$ cat src/rtl/oscillo_pkg.sv
// Shared types and constants for the acquisition readout path.
package oscillo_pkg;

    localparam int unsigned RD_LAT_MIN = 1;
    localparam int unsigned RD_LAT_MAX = 3;
    localparam int unsigned LAT_CNT_W  = 2;
    localparam logic [7:0]  HDR_SYNC   = 8'hAA;

    typedef enum logic [2:0] {
        ST_IDLE  = 3'd0,
        ST_HDR   = 3'd1,
        ST_ISSUE = 3'd2,
        ST_WAIT  = 3'd3,
        ST_SEND  = 3'd4,
        ST_DONE  = 3'd5
    } rd_state_e;

    // RAM read latency must fit the wait counter and the supported RAM configurations
    function automatic bit rd_lat_ok(input int unsigned lat);
        return (lat >= RD_LAT_MIN) && (lat <= RD_LAT_MAX);
    endfunction

endpackage

$ cat src/rtl/readout_addr_gen.sv
// Address generator for the readout: latches the readout window, walks samples and channels.
// READOUT_HEADER_EN: exposes latched start/mask for the header and reports emptiness from latched values.
module readout_addr_gen
    import oscillo_pkg::*;
#(
    parameter int unsigned RAM_WIDTH = 10,
    parameter int unsigned NCHAN     = 4,
    localparam int unsigned CH_W     = (NCHAN > 1) ? $clog2(NCHAN) : 1
) (
    input  logic                 clk,
    input  logic                 rst,
    input  logic                 load,
    input  logic                 advance,
    input  logic [RAM_WIDTH-1:0] wtp,
    input  logic [RAM_WIDTH-1:0] tp,
    input  logic [RAM_WIDTH-1:0] nsmp,
    input  logic [NCHAN-1:0]     chanmask,
`ifdef READOUT_HEADER_EN
    output logic [RAM_WIDTH-1:0] start_q,
    output logic [NCHAN-1:0]     mask_q,
`endif
    output logic [CH_W-1:0]      ch_q,
    output logic [RAM_WIDTH-1:0] addr_nxt_c,
    output logic                 empty_c,
    output logic                 last_c
);

`ifndef READOUT_HEADER_EN
    logic [RAM_WIDTH-1:0] start_q;
    logic [NCHAN-1:0]     mask_q;
`endif
    logic [RAM_WIDTH-1:0] start_d, nsmp_q, nsmp_d, k_q, k_d;
    logic [NCHAN-1:0]     mask_d;
    logic [CH_W-1:0]      ch_d, first_ch, nxt_ch;
    logic                 nxt_found, last_k;

    // Priority encoders: lowest channel of the incoming mask, next latched channel above ch_q
    always_comb begin
        first_ch  = '0;
        nxt_ch    = '0;
        nxt_found = 1'b0;
        for (int unsigned c = NCHAN; c > 0; c--) begin
            if (chanmask[c-1]) begin
                first_ch = CH_W'(c - 1);
            end
            if (mask_q[c-1] && ((c - 1) > 32'(ch_q))) begin
                nxt_ch    = CH_W'(c - 1);
                nxt_found = 1'b1;
            end
        end
    end

    // Sample/channel stepping and next read address (modulo RAM depth)
    always_comb begin
        start_d = start_q;
        mask_d  = mask_q;
        nsmp_d  = nsmp_q;
        ch_d    = ch_q;
        k_d     = k_q;
        last_k  = (k_q == (nsmp_q - RAM_WIDTH'(1)));
        if (load) begin
            start_d = wtp - tp;
            mask_d  = chanmask;
            nsmp_d  = nsmp;
            ch_d    = first_ch;
            k_d     = '0;
        end else if (advance) begin
            if (last_k) begin
                k_d = '0;
                if (nxt_found) begin
                    ch_d = nxt_ch;
                end
            end else begin
                k_d = k_q + RAM_WIDTH'(1);
            end
        end
        addr_nxt_c = start_d + k_d;
        last_c     = last_k && !nxt_found;
`ifdef READOUT_HEADER_EN
        empty_c    = (mask_q == '0) || (nsmp_q == '0);
`else
        empty_c    = (chanmask == '0) || (nsmp == '0);
`endif
    end

    // Latched readout window and position
    always_ff @(posedge clk or posedge rst) begin
        if (rst) begin
            start_q <= '0;
            mask_q  <= '0;
            nsmp_q  <= '0;
            ch_q    <= '0;
            k_q     <= '0;
        end else begin
            start_q <= start_d;
            mask_q  <= mask_d;
            nsmp_q  <= nsmp_d;
            ch_q    <= ch_d;
            k_q     <= k_d;
        end
    end

endmodule

$ cat src/rtl/sample_readout.sv
// Streams acquisition RAM contents to the host transmitter, one byte per sample per enabled channel.
// READOUT_HEADER_EN: prepend a 4-byte header (sync, mask, start high, start low).
module sample_readout
    import oscillo_pkg::*;
#(
    parameter int unsigned RAM_WIDTH = 10,
    parameter int unsigned NCHAN     = 4,
    parameter int unsigned RD_LAT    = 2
) (
    input  logic                 clk,
    input  logic                 rst,
    input  logic                 data_ready,
    input  logic                 start_read,
    input  logic [RAM_WIDTH-1:0] wraddress_triggerpoint,
    input  logic [RAM_WIDTH-1:0] triggerpoint,
    input  logic [RAM_WIDTH-1:0] nsmp,
    input  logic [NCHAN-1:0]     chanmask,
    output logic                 rden,
    output logic [RAM_WIDTH-1:0] rdaddress,
    input  logic [8*NCHAN-1:0]   ram_q,
    output logic [7:0]           tx_data,
    output logic                 tx_valid,
    input  logic                 tx_ready,
    output logic                 busy,
    output logic                 readout_done,
    output logic                 readout_abort
);

    localparam int unsigned CH_W = (NCHAN > 1) ? $clog2(NCHAN) : 1;

    if (!rd_lat_ok(RD_LAT)) begin : g_rd_lat_chk
        $error("sample_readout: RD_LAT outside supported range");
    end

    rd_state_e              state_q, state_d;
    logic [LAT_CNT_W-1:0]   wcnt_q, wcnt_d;
    logic [7:0]             tx_data_q, tx_data_d, ch_byte;
    logic                   tx_valid_q, tx_valid_d;
    logic                   rden_q, rden_d;
    logic [RAM_WIDTH-1:0]   rdaddress_q, rdaddress_d;
    logic                   busy_q, busy_d;
    logic                   done_q, done_d;
    logic                   abort_q, abort_d;
    logic                   load, advance, active, finishing;
    logic [CH_W-1:0]        ch_q;
    logic [RAM_WIDTH-1:0]   addr_nxt_c;
    logic                   empty_c, last_c;
`ifdef READOUT_HEADER_EN
    logic [2:0]             hdr_idx_q, hdr_idx_d;
    logic [7:0]             hdr_byte;
    logic [RAM_WIDTH-1:0]   start_q;
    logic [NCHAN-1:0]       mask_q;
`endif

    readout_addr_gen #(
        .RAM_WIDTH (RAM_WIDTH),
        .NCHAN     (NCHAN)
    ) u_addr_gen (
        .clk        (clk),
        .rst        (rst),
        .load       (load),
        .advance    (advance),
        .wtp        (wraddress_triggerpoint),
        .tp         (triggerpoint),
        .nsmp       (nsmp),
        .chanmask   (chanmask),
`ifdef READOUT_HEADER_EN
        .start_q    (start_q),
        .mask_q     (mask_q),
`endif
        .ch_q       (ch_q),
        .addr_nxt_c (addr_nxt_c),
        .empty_c    (empty_c),
        .last_c     (last_c)
    );

    // Select the current channel's byte from the RAM output bus
    always_comb begin
        ch_byte = 8'h00;
        for (int unsigned c = 0; c < NCHAN; c++) begin
            if (ch_q == CH_W'(c)) begin
                ch_byte = ram_q[8*c +: 8];
            end
        end
    end

`ifdef READOUT_HEADER_EN
    // Header byte for the current header index
    always_comb begin
        case (hdr_idx_q)
            3'd0:    hdr_byte = HDR_SYNC;
            3'd1:    hdr_byte = 8'(mask_q);
            3'd2:    hdr_byte = 8'(start_q >> 8);
            default: hdr_byte = 8'(start_q);
        endcase
    end
`endif

    // Next-state, tx register and status pulses
    always_comb begin
        state_d    = state_q;
        wcnt_d     = wcnt_q;
        tx_data_d  = tx_data_q;
        tx_valid_d = tx_valid_q;
        load       = 1'b0;
        advance    = 1'b0;
`ifdef READOUT_HEADER_EN
        hdr_idx_d  = hdr_idx_q;
`endif
        active     = (state_q == ST_HDR) || (state_q == ST_ISSUE) ||
                     (state_q == ST_WAIT) || (state_q == ST_SEND);
        finishing  = (state_q == ST_SEND) && tx_ready && last_c;
        case (state_q)
            ST_IDLE: begin
                if (start_read && data_ready && !busy_q) begin
                    load = 1'b1;
`ifdef READOUT_HEADER_EN
                    state_d   = ST_HDR;
                    hdr_idx_d = '0;
`else
                    state_d   = empty_c ? ST_DONE : ST_ISSUE;
`endif
                end
            end
`ifdef READOUT_HEADER_EN
            ST_HDR: begin
                if (tx_valid_q) begin
                    if (tx_ready) begin
                        tx_valid_d = 1'b0;
                        hdr_idx_d  = hdr_idx_q + 3'd1;
                    end
                end else if (hdr_idx_q < 3'd4) begin
                    tx_data_d  = hdr_byte;
                    tx_valid_d = 1'b1;
                end else begin
                    state_d = empty_c ? ST_DONE : ST_ISSUE;
                end
            end
`endif
            ST_ISSUE: begin
                wcnt_d  = '0;
                state_d = ST_WAIT;
            end
            ST_WAIT: begin
                if (wcnt_q == LAT_CNT_W'(RD_LAT - 1)) begin
                    tx_data_d  = ch_byte;
                    tx_valid_d = 1'b1;
                    state_d    = ST_SEND;
                end else begin
                    wcnt_d = wcnt_q + LAT_CNT_W'(1);
                end
            end
            ST_SEND: begin
                if (tx_ready) begin
                    tx_valid_d = 1'b0;
                    advance    = 1'b1;
                    state_d    = last_c ? ST_DONE : ST_ISSUE;
                end
            end
            ST_DONE: state_d = ST_IDLE;
            default: state_d = ST_IDLE;
        endcase
        // Losing data_ready aborts, unless this cycle completes the final byte
        abort_d = active && !data_ready && !finishing;
        if (abort_d) begin
            state_d    = ST_IDLE;
            tx_valid_d = 1'b0;
        end
        busy_d = (state_d != ST_IDLE);
        done_d = (state_d == ST_DONE);
    end

    // RAM read request for the sample about to be fetched
    always_comb begin
        rden_d      = (state_d == ST_ISSUE);
        rdaddress_d = rden_d ? addr_nxt_c : rdaddress_q;
    end

    // State and output registers
    always_ff @(posedge clk or posedge rst) begin
        if (rst) begin
            state_q     <= ST_IDLE;
            wcnt_q      <= '0;
            tx_data_q   <= '0;
            tx_valid_q  <= 1'b0;
            rden_q      <= 1'b0;
            rdaddress_q <= '0;
            busy_q      <= 1'b0;
            done_q      <= 1'b0;
            abort_q     <= 1'b0;
`ifdef READOUT_HEADER_EN
            hdr_idx_q   <= '0;
`endif
        end else begin
            state_q     <= state_d;
            wcnt_q      <= wcnt_d;
            tx_data_q   <= tx_data_d;
            tx_valid_q  <= tx_valid_d;
            rden_q      <= rden_d;
            rdaddress_q <= rdaddress_d;
            busy_q      <= busy_d;
            done_q      <= done_d;
            abort_q     <= abort_d;
`ifdef READOUT_HEADER_EN
            hdr_idx_q   <= hdr_idx_d;
`endif
        end
    end

    assign rden          = rden_q;
    assign rdaddress     = rdaddress_q;
    assign tx_data       = tx_data_q;
    assign tx_valid      = tx_valid_q;
    assign busy          = busy_q;
    assign readout_done  = done_q;
    assign readout_abort = abort_q;

endmodule
$ cat config.mk
export PLATFORM = ihp-sg13g2
export DESIGN_NAME = sample_readout
export DESIGN_NICKNAME = d
export VERILOG_FILES = /design/src/rtl/oscillo_pkg.sv /design/src/rtl/readout_addr_gen.sv /design/src/rtl/sample_readout.sv
export SDC_FILE = /design/constraint.sdc
export NUM_CORES = 1
export LEC_CHECK = 0
export BUFFER_PORTS_ARGS = -buffer_cell sg13g2_buf_1
export CAP_MARGIN = 15
export CORE_MARGIN = 22
export CORE_UTILIZATION = 55
export CTS_BUF_LIST = sg13g2_buf_4 sg13g2_buf_8
export DETAILED_ROUTE_END_ITERATION = 6
export GPL_TIMING_DRIVEN = 0
export PLACE_DENSITY_LB_ADDON = 0.05
export RECOVER_POWER = 100
export REMOVE_ABC_BUFFERS = 1
export SETUP_SLACK_MARGIN = 0.05
export SLEW_MARGIN = 40
export SYNTH_ARGS = -nofsm -noshare
export SYNTH_HDL_FRONTEND = slang
export SYNTH_SLANG_ARGS = --single-unit
$ cat constraint.sdc
create_clock -name clk -period 3.96 [get_ports clk]
set_input_delay 0.198 -clock clk [delete_from_list [all_inputs] [get_ports clk]]
set_output_delay 0.198 -clock clk [all_outputs]
set_load 0.02 [all_outputs]
==> qor.csv, run 1 <==
stage;metric;value;unit
run_status;status;complete, but fails checks;
run_status;violations;max-fanout violations;
power;sequentialPowerShare;49.9;%
routing;metal4RoutedLength;481;µm
setup_path;critPathBufInv;2;
setup_path;cp-start-kind;flip-flop;
cts;clkSinkCount;63;
setup_path;crit_family;compound AO/OA/AOI/OAI gates;
cts;numCtsBuffers;17;
synth;synth_area;7810;µm²
setup_path;cp.arrival;2840;ps
synth;synth_ff_type;dfrbpq_1;
timing;maxSlewViolCount;0;
routing;metal2_length;9060;µm
placement;hpwl;13300;µm
placement;post-place-ws;1290;ps
timing;rsz0062_at_grt;false;
synth;synthXorXnorAreaFrac;7.62;%
setup_path;worstPathRequired;4170;ps
floorplanning;dieWidth;163;µm
floorplanning;placementRows;31;
placement;gp_congestion;0.529;
global_route;grt_pass1_wl;25400;µm
timing;relSlewSlack;76.5;%
cts;clock_latency;340;ps
synth;syn_area_per_cell;16.2;µm²
global_route;antenna_found_initial;0;
min_path;min_path_type;in2reg;
floorplanning;core;13900;µm²
global_route;track_usage;8.49;%
timing;period_needed;2620;ps
synth;synth_comb_area_leader;simple AND/OR/NAND/NOR gates;
synth;synth_cell_types;39;
power;power.switching;701;µW
flow_run;drv_cap;0;
cts;clk_root_buffer_cell;buf_4;
setup_path;cp_common_cell;o21ai_1;
synth;synth.most_common_cell;dfrbpq_1;
cells_and_area;area_delta_synth_final;11.5;%
cts;cts_tree;done;
routing;drt_iter0_drc;210;
global_route;first_global_vias;3903;
cts;postCtsResizedCells;0;
power;p_leak;0.366;µW
cells_and_area;fillers;748;
synth;synthMuxAreaShare;10.9;%
setup_path;path_max_fanout;8;
placement;numPortBuffers;93;
routing;wl_per_cell;27.5;µm
power;p_int;1860;µW
cts;clk_pin_slew_worst_paths;30;ps
cells_and_area;nNetsFinal;666;
routing;first_pass_iters;4;
setup_path;worstSetupPathType;reg2reg;
cts;postCtsSetupRepairBufs;0;
synth;yosys_warnings;1;
global_route;grt_max_degree;17;
synth;synth_compound_gate_area_share;11.2;%
cts;ctsHoldBuffers;0;
synth;synth_top_area_share;39.5;%
setup_path;crit_path_end_kind;flip-flop;
synth;ys_seq_elements;63;
cts;htree_levels;4;
routing;drtAntennaViolNets;0;
floorplanning;io_pins;94;
power;swShare;27.4;%
synth;yosys.area.top_type;dfrbpq_1;
timing;finalCritPeriodShare;66.2;%
routing;routed-wl-metal3;6790;µm
setup_path;critPathMaxStageDelay;330;ps
power;p_comb_share;30.9;%
synth;syn_inst;483;
synth;yosysSeqAreaShare;39.5;%
setup_path;cp_slowest_cell;a221oi_1;
routing;vias;3858;
synth;synth_area_leaders;dfrbpq_1 40%, mux2_1 6.7%, xnor2_1 4.6%, nand2_1 4.0%, nor2_1 4.0%;
timing;setup_viol;0;
routing;totalWireLength;16300;µm
routing;drcViolationCount;0;
floorplanning;die_area;26600;µm²
power;powerDensity;294;nW/µm²
power;ir_worst_vdd;4950;µV
cells_and_area;n_antenna_cell;0;
floorplanning;nWellTaps;0;
floorplanning;start_util;56.0;%
synth;synth-simple-area-share;24.8;%
floorplanning;chipHeight;163;µm
cts;clk_path_buf_depth;2;
timing;drv_fanout;1;
setup_path;path_cells;nor2_1 > and3_1 > buf_1 > buf_1 > mux2_1 > a221oi_1 > nor3_1 > o21ai_1 > nand3_1 > o21ai_1 > mux2_1 > o21ai_1 > o21ai_1;
power;p_clk_share;19.1;%
synth;synth_common_cells;63 x dfrbpq_1, 43 x nand2_1, 43 x nor2_1;
global_route;grt.overflow.total;0;
routing;via_per_inst;6.49;
timing;hold_viol_final;0;
timing;tightest_slew;589;ps
cells_and_area;drive_above_1_share;4.55;%
timing;final.setup.tns;0;ps
timing;worst_slack;1340;ps
timing;final.setup_skew;5.28;ps
timing;fmax;381;MHz
kinds of logic after synthesis:
family / after synthesis
buffers and inverters: 49
muxes: 38
xor gates and xnor gates: 41
and+or+nand+nor: 208
AOI/OAI and AO/OA: 84
DFF: 63
worst paths after layout:
kind / from / to / slack (ps) / cells past startpoint
min: nsmp[3] / u_addr_gen.nsmp_q[3] / 60 / 2
max in group asynchronous: rst / u_addr_gen.nsmp_q[1] / 2930 / 6
max reg2reg: state_q[0] / rdaddress[5] / 1340 / 13
max: state_q[0] / rdaddress[5] / 1340 / 13
min reg2reg: rdaddress[1] / rdaddress[1] / 290 / 2
min in group asynchronous: rst / u_addr_gen.start_q[2] / 410 / 4
worst register-to-register path, stage by stage (launching register included):
cell and delay (ps):
dfrbpq_1 190, nor2_1 140, and3_1 210, buf_1 210
buf_1 210, mux2_1 210, a221oi_1 330, nor3_1 100
o21ai_1 150, nand3_1 160, o21ai_1 190, mux2_1 200
o21ai_1 110, o21ai_1 90
routing by layer:
layer,vias up,GRT usage [%],share of wire (%)
Metal4,4,0.433,2.9
Metal2,1781,21.8,55
Metal1,1982,-,-
Metal3,91,12.8,42
Metal5,-,0,0.12
final cells by class:
cell class                 count  area (µm²)  share of cell area, %
clock buffer                  17         392                   4.50
clock inverter                 1        5.44                 0.0625
inverter                      20         109                   1.25
multi-input combinational    371        4230                   48.6
sequential                    63        3090                   35.4
timing repair buffer         122         885                   10.2
sequential cells by signal, indices dropped and copies added, names as in the netlist:
register and count:
busy 1, rdaddress 10, rden 1, readout_abort 1, readout_done 1, state_q 3, tx_data 8, tx_valid 1
u_addr_gen.ch_q 2, u_addr_gen.k_q 10, u_addr_gen.mask_q 3, u_addr_gen.nsmp_q 10, u_addr_gen.start_q 10, wcnt_q 2
cells in the final DEF, fill, tap and decap left out, drive strengths merged, types with 6 or more instances in the layout:
| master | instances |
|---|---|
| nand3 | 15 |
| nor4 | 16 |
| nand3b | 6 |
| nand2b | 13 |
| dfrbpq | 63 |
| or2 | 8 |
| inv | 21 |
| nor3 | 11 |
| nor2b | 20 |
| buf | 139 |
| o21ai | 32 |
| xor2 | 16 |
| a21o | 8 |
| nand2 | 43 |
| mux2 | 30 |
| a21oi | 26 |
| nor2 | 43 |
| a221oi | 14 |
| mux4 | 8 |
| and3 | 7 |
| xnor2 | 25 |
| and2 | 10 |
per-stage QoR:
stage	cells	instance area, µm²	util (%)	power [µW]	hold WS, ps
3_3_place_gp	547	8130	58.3	2040	271
3_5_place_dp	576	8340	59.8	2080	277
6_report	594	8710	62.4	2560	56.7
4_1_cts	594	8740	62.7	2570	45.5
5_1_grt	594	8710	62.4	2690	30.3
2_1_floorplan	454	7460	-	1850	263
power groups by stage:
stage / Sequential, µW / Combinational [µW] / Clock (µW)
2_1_floorplan: 1340 / 514 / 0
3_3_place_gp: 1320 / 718 / 0
3_5_place_dp: 1290 / 791 / 0
4_1_cts: 1280 / 797 / 497
5_1_grt: 1300 / 876 / 519
6_report: 1280 / 793 / 491
(Power assumes the default switching activity.)
==> run 2, diff against run 1 <==
- CORE_UTILIZATION: 55 -> 52
- clock period: 3.96 -> 2.35 ns (I/O delays scaled with it)
==> qor.csv, run 2 (synthesis gave the netlist of run 1 again) <==
stage;metric;value;unit
timing;maxSlewViolCount;0;
routing;wl_per_cell;26.9;µm
cts;cts_tree;done;
routing;vias;3889;
power;p_leak;0.400;µW
cts;clk_pin_slew_worst_paths;30;ps
global_route;antenna_found_initial;0;
power;ir_worst_vdd;17300;µV
run_status;violations;max-fanout violations;
setup_path;critPathMaxStageDelay;210;ps
timing;tightest_slew;393;ps
setup_path;worstSetupPathType;reg2reg;
global_route;track_usage;8.20;%
cells_and_area;final_cell_mix;129 x buf_1, 61 x dfrbpq_1, 43 x nand2_1;
floorplanning;dieWidth;167;µm
min_path;min_path_type;in2reg;
power;powerDensity;479;nW/µm²
setup_path;cp.arrival;2370;ps
global_route;first_global_vias;3893;
global_route;use_metal4;0.178;%
run_status;status;complete, but fails checks;
timing;final.setup.tns;0;ps
floorplanning;core;14800;µm²
cts;clkSinkCount;63;
timing;rsz0062_at_grt;false;
cells_and_area;layout_commonest_cell;buf_1;
timing;hold_viol_final;0;
setup_path;worstPathRequired;2560;ps
floorplanning;chipHeight;167;µm
setup_path;cp_slowest_cell;or4_1;
routing;drcViolationCount;0;
global_route;grt_pass1_wl;26000;µm
cts;clk_root_buffer_cell;buf_4;
flow_run;drv_cap;0;
global_route;gr-usage-metal3;12.4;%
placement;hpwl;13400;µm
floorplanning;start_util;52.8;%
cells_and_area;utilization;61.6;%
timing;finalCritPeriodShare;92.1;%
power;power;4370;µW
cts;htree_levels;4;
timing;period_needed;2160;ps
cells_and_area;n_antenna_cell;0;
cells_and_area;drive_above_1_share;7.41;%
floorplanning;nWellTaps;0;
setup_path;cp-start-kind;flip-flop;
floorplanning;placementRows;32;
routing;drtAntennaViolNets;0;
cts;clk_path_buf_depth;2;
timing;fmax;462;MHz
cells_and_area;nNetsFinal;693;
timing;setup_viol;0;
global_route;grt-busiest-layer;Metal2;
cts;clock_latency;330;ps
setup_path;path_cells;nor2b_2 > and3_1 > buf_8 > buf_8 > buf_4 > mux2_1 > a221oi_1 > buf_2 > o21ai_1 > nand3_1 > nand4_1 > nand2_1 > a221oi_1 > or4_1 > nand3_1;
cells_and_area;area_delta_synth_final;16.7;%
placement;numPortBuffers;93;
timing;relSlewSlack;84.3;%
timing;final.setup_skew;3.43;ps
floorplanning;die_area;27700;µm²
routing;via_per_inst;6.26;
routing;first_pass_iters;5;
placement;gp_congestion;0.550;
setup_path;path_max_fanout;7;
timing;drv_fanout;1;
global_route;gr-usage-metal2;21.3;%
routing;drt_iter0_drc;261;
routing;totalWireLength;16700;µm
floorplanning;io_pins;94;
timing;timing.hold.ws;25.9;ps
cts;numCtsBuffers;17;
global_route;grt.overflow.total;0;
setup_path;crit_path_end_kind;flip-flop;
global_route;grt_max_degree;17;
run 2: cell types whose count changed in the layout (fill, tap and decap cells not counted), moves of 2 or more:
cell	change
nor2_1	-2
nor2b_1	-2
nor2b_2	+2
buf_1	+7
buf_2	+4
dfrbpq_2	+2
buf_8	+2
dlygate4sd3_1	+12
buf_4	+2
dfrbpq_1	-2
nor2_2	+2
run 2: worst paths after layout:
kind	startpoint	slack, ps	to	cells after the start
min	chanmask[2]	30	u_addr_gen.mask_q[2]	3
min in group asynchronous	rst	150	u_addr_gen.start_q[5]	3
max reg2reg	state_q[2]	190	rdaddress[9]	15
max in group asynchronous	rst	1620	rdaddress[0]	5
min reg2reg	wcnt_q[1]	290	wcnt_q[1]	1
max	state_q[2]	190	rdaddress[9]	15
run 2: what timing repair did:
item                       4_1_cts  5_1_grt
pin swaps                        4       12
hold buffers                    10        2
setup endpoints to repair        9       10
setup buffers                    2       12
gates cloned                     0        0
hold endpoints to repair        10        3
resized for setup                7       11
run 2: per-layer routing:
| metal | wire length [µm] | part of all wire [%] |
|---|---|---|
| Metal2 | 8990 | 54 |
| Metal5 | 0 | 0 |
| Metal3 | 7020 | 42 |
| Metal4 | 658 | 3.9 |
run 2: worst max-delay path: cells and delay by family (launching register included):
kind            cells  cell delay [ps]
simple gates        7              840
buf+inv             4              430
flops               1              200
compound gates      3              400
mux                 1              170
run 2: per-stage QoR:
step,cell area (µm²),setup slack (ps),std cells
4_1_cts,8960,-10.2,607
6_report,9120,186,621
3_3_place_gp,8130,-479,547
3_5_place_dp,8350,-284,577
5_1_grt,9120,23.4,621
2_1_floorplan,7460,96.3,454
run 2: layout make-up:
cell class	count	area, µm²
clock buffer	17	392
fill	810	5690
sequential	63	3090
inverter	20	111
clock inverter	1	5.44
multi-input combinational	371	4270
timing repair buffer	149	1240
run 2: power by group:
part | internal (µW) | switching [µW]
combinational | 687 | 704
clock | 513 | 301
sequential | 1980 | 180
total | 3180 | 1190
==> run 3, diff against run 2 <==
- REMOVE_ABC_BUFFERS: 1 -> default
==> qor.csv, run 3 (synthesis gave the netlist of run 1 again) <==
stage;metric;value;unit
setup_path;startpoint;u_addr_gen.nsmp_q[0];
cells_and_area;multi_input_area;4280;µm²
placement;placedCellCount;600;
routing;drcViolationCount;0;
run_status;status;complete, but fails checks;
power;p_comb_share;33.7;%
floorplanning;io_pins;94;
cells_and_area;n_antenna_cell;0;
power;p_clk_share;18.3;%
setup_path;cp.arrival;2380;ps
min_path;min_path_cells;2;
cts;clk_root_buffer_cell;buf_4;
cts;clk_pin_slew_worst_paths;30;ps
setup_path;cp-start-kind;flip-flop;
global_route;track_usage;8.34;%
min_path;min_path_type;in2reg;
global_route;first_global_vias;4078;
min_path;hold_start;chanmask[1];
global_route;grt_pass1_wl;26600;µm
cells_and_area;final_cell_count_no_fill;639;
setup_path;worstPathRequired;2560;ps
setup_path;r2r_slack;180;ps
cts;clk_path_buf_depth;2;
timing;rsz0062_at_grt;false;
timing;period_needed;2170;ps
cts;numCtsBuffers;17;
run_status;violations;max-fanout violations;
timing;final.setup.tns;0;ps
floorplanning;nWellTaps;0;
timing;relSlewSlack;87.2;%
power;p_leak;0.395;µW
placement;gp_congestion;0.585;
timing;finalCritPeriodShare;92.2;%
timing;fmax;461;MHz
power;ir_worst_vdd;12900;µV
floorplanning;dieWidth;167;µm
power;powerDensity;479;nW/µm²
routing;drt_iter0_drc;215;
routing;totalWireLength;17000;µm
floorplanning;core;14800;µm²
power;sequentialPowerShare;48.0;%
timing;final.setup_skew;5.08;ps
cells_and_area;drive_above_1_share;8.45;%
setup_path;reg2reg_from;u_addr_gen.nsmp_q[0];
routing;via_per_inst;6.27;
power;power.switching;1220;µW
global_route;grt.overflow.total;0;
cts;clkSinkCount;63;
cells_and_area;fillers;786;
min_path;whs_endpoint;u_addr_gen.mask_q[1];
timing;drv_fanout;1;
flow_run;drv_cap;0;
routing;drtAntennaViolNets;0;
setup_path;crit_path_end_kind;flip-flop;
placement;hpwl;13600;µm
routing;vias;4006;
setup_path;rr_worst_depth;15;
cts;clock_latency;330;ps
floorplanning;die_area;27700;µm²
floorplanning;placementRows;32;
cells_and_area;nNetsFinal;711;
timing;timing.hold.ws;28.1;ps
cells_and_area;final_cell_mix;138 x buf_1, 63 x dfrbpq_1, 42 x nand2_1;
placement;post-place-ws;-259;ps
cells_and_area;layout_commonest_cell;buf_1;
cells_and_area;seqCellArea;3090;µm²
routing;first_pass_iters;4;
timing;tightest_slew;321;ps
timing;setup_viol;0;
floorplanning;chipHeight;167;µm
cts;cts_tree;done;
power;p_int;3240;µW
timing;maxSlewViolCount;0;
global_route;grt_max_degree;17;
cts;htree_levels;4;
setup_path;r2r-end;rdaddress[8];
cells_and_area;area_delta_synth_final;19.3;%
timing;hold_viol_final;0;
setup_path;worstSetupPathType;reg2reg;
routing;wl_per_cell;26.6;µm
global_route;antenna_found_initial;0;
synth;synth_fp_nets;554;
setup_path;path_max_fanout;8;
power;swShare;27.4;%
timing;worst_slack;182;ps
floorplanning;start_util;52.8;%
placement;numPortBuffers;92;
## run 3: changes by cell type in the layout (fill, tap and decap cells not counted), moves of 2 or more
| cell | change |
|---|---|
| dfrbpq_2 | -2 |
| buf_1 | +9 |
| buf_4 | +5 |
| buf_2 | +4 |
| dfrbpq_1 | +2 |
| nor2b_1 | +2 |
| nor2b_2 | -2 |
## run 3: per-layer routing
layer	vias to the layer above	routed length (µm)	global-route usage [%]
Metal3	74	7700	13.5
Metal4	3	475	0
Metal1	2076	-	-
Metal5	-	24	0
Metal2	1853	8790	20.6
## run 3: power groups by stage
| stage | Sequential, µW | Combinational (µW) | Clock (µW) |
|---|---|---|---|
| finish | 2140 | 1510 | 818 |
| global route | 2170 | 1640 | 881 |
| CTS | 2140 | 1510 | 837 |
| detailed placement | 2160 | 1480 | 0 |
| global placement | 2150 | 1410 | 0 |
| floorplan | 2200 | 1040 | 0 |
## run 3: repair_timing
action / CTS / global route
setup endpoints to repair: 10 / 17
setup buffers: 3 / 7
gates resized for setup: 2 / 11
pin swaps: 2 / 12
endpoints found under the hold margin: 10 / 1
hold buffers: 10 / 1
## run 3: worst max-delay path by stage
stage	to	slack, ps	cells after the start
floorplan	rdaddress[8]	490	12
detailed placement	rdaddress[2]	-260	14
CTS	rdaddress[8]	80	14
global placement	rdaddress[9]	150	13
finish	rdaddress[8]	180	15
global route	rdaddress[8]	30	14
## run 3: layout make-up
cell class                      instances  share of cell area, %
Multi-Input combinational cell        371                   45.9
Sequential cell                        63                   33.1
Timing Repair Buffer                  138                   12.0
Clock buffer                           17                   4.20
Buffer                                 29                   3.48
Inverter                               20                   1.19
Clock inverter                          1                 0.0584
## run 3: metrics by stage
| stage | instance area, µm² | power [µW] | utilization [%] |
|---|---|---|---|
| 2_1_floorplan | 7810 | 3240 | - |
| 3_5_place_dp | 8660 | 3630 | 58.5 |
| 6_report | 9320 | 4470 | 63.0 |
| 5_1_grt | 9320 | 4690 | 63.0 |
| 3_3_place_gp | 8480 | 3560 | 57.3 |
| 4_1_cts | 9260 | 4480 | 62.5 |
## run 3: worst max-delay path: stages, from the launching register on
cell	delay (ps)
dfrbpq_1	180
buf_8	80
buf_2	110
nor4_2	190
and3_1	150
a221oi_1	80
nand3b_1	210
nor3_2	150
or2_1	130
buf_4	110
buf_1	200
nor2b_1	90
a221oi_1	140
buf_1	120
o21ai_1	60
nand3_1	50
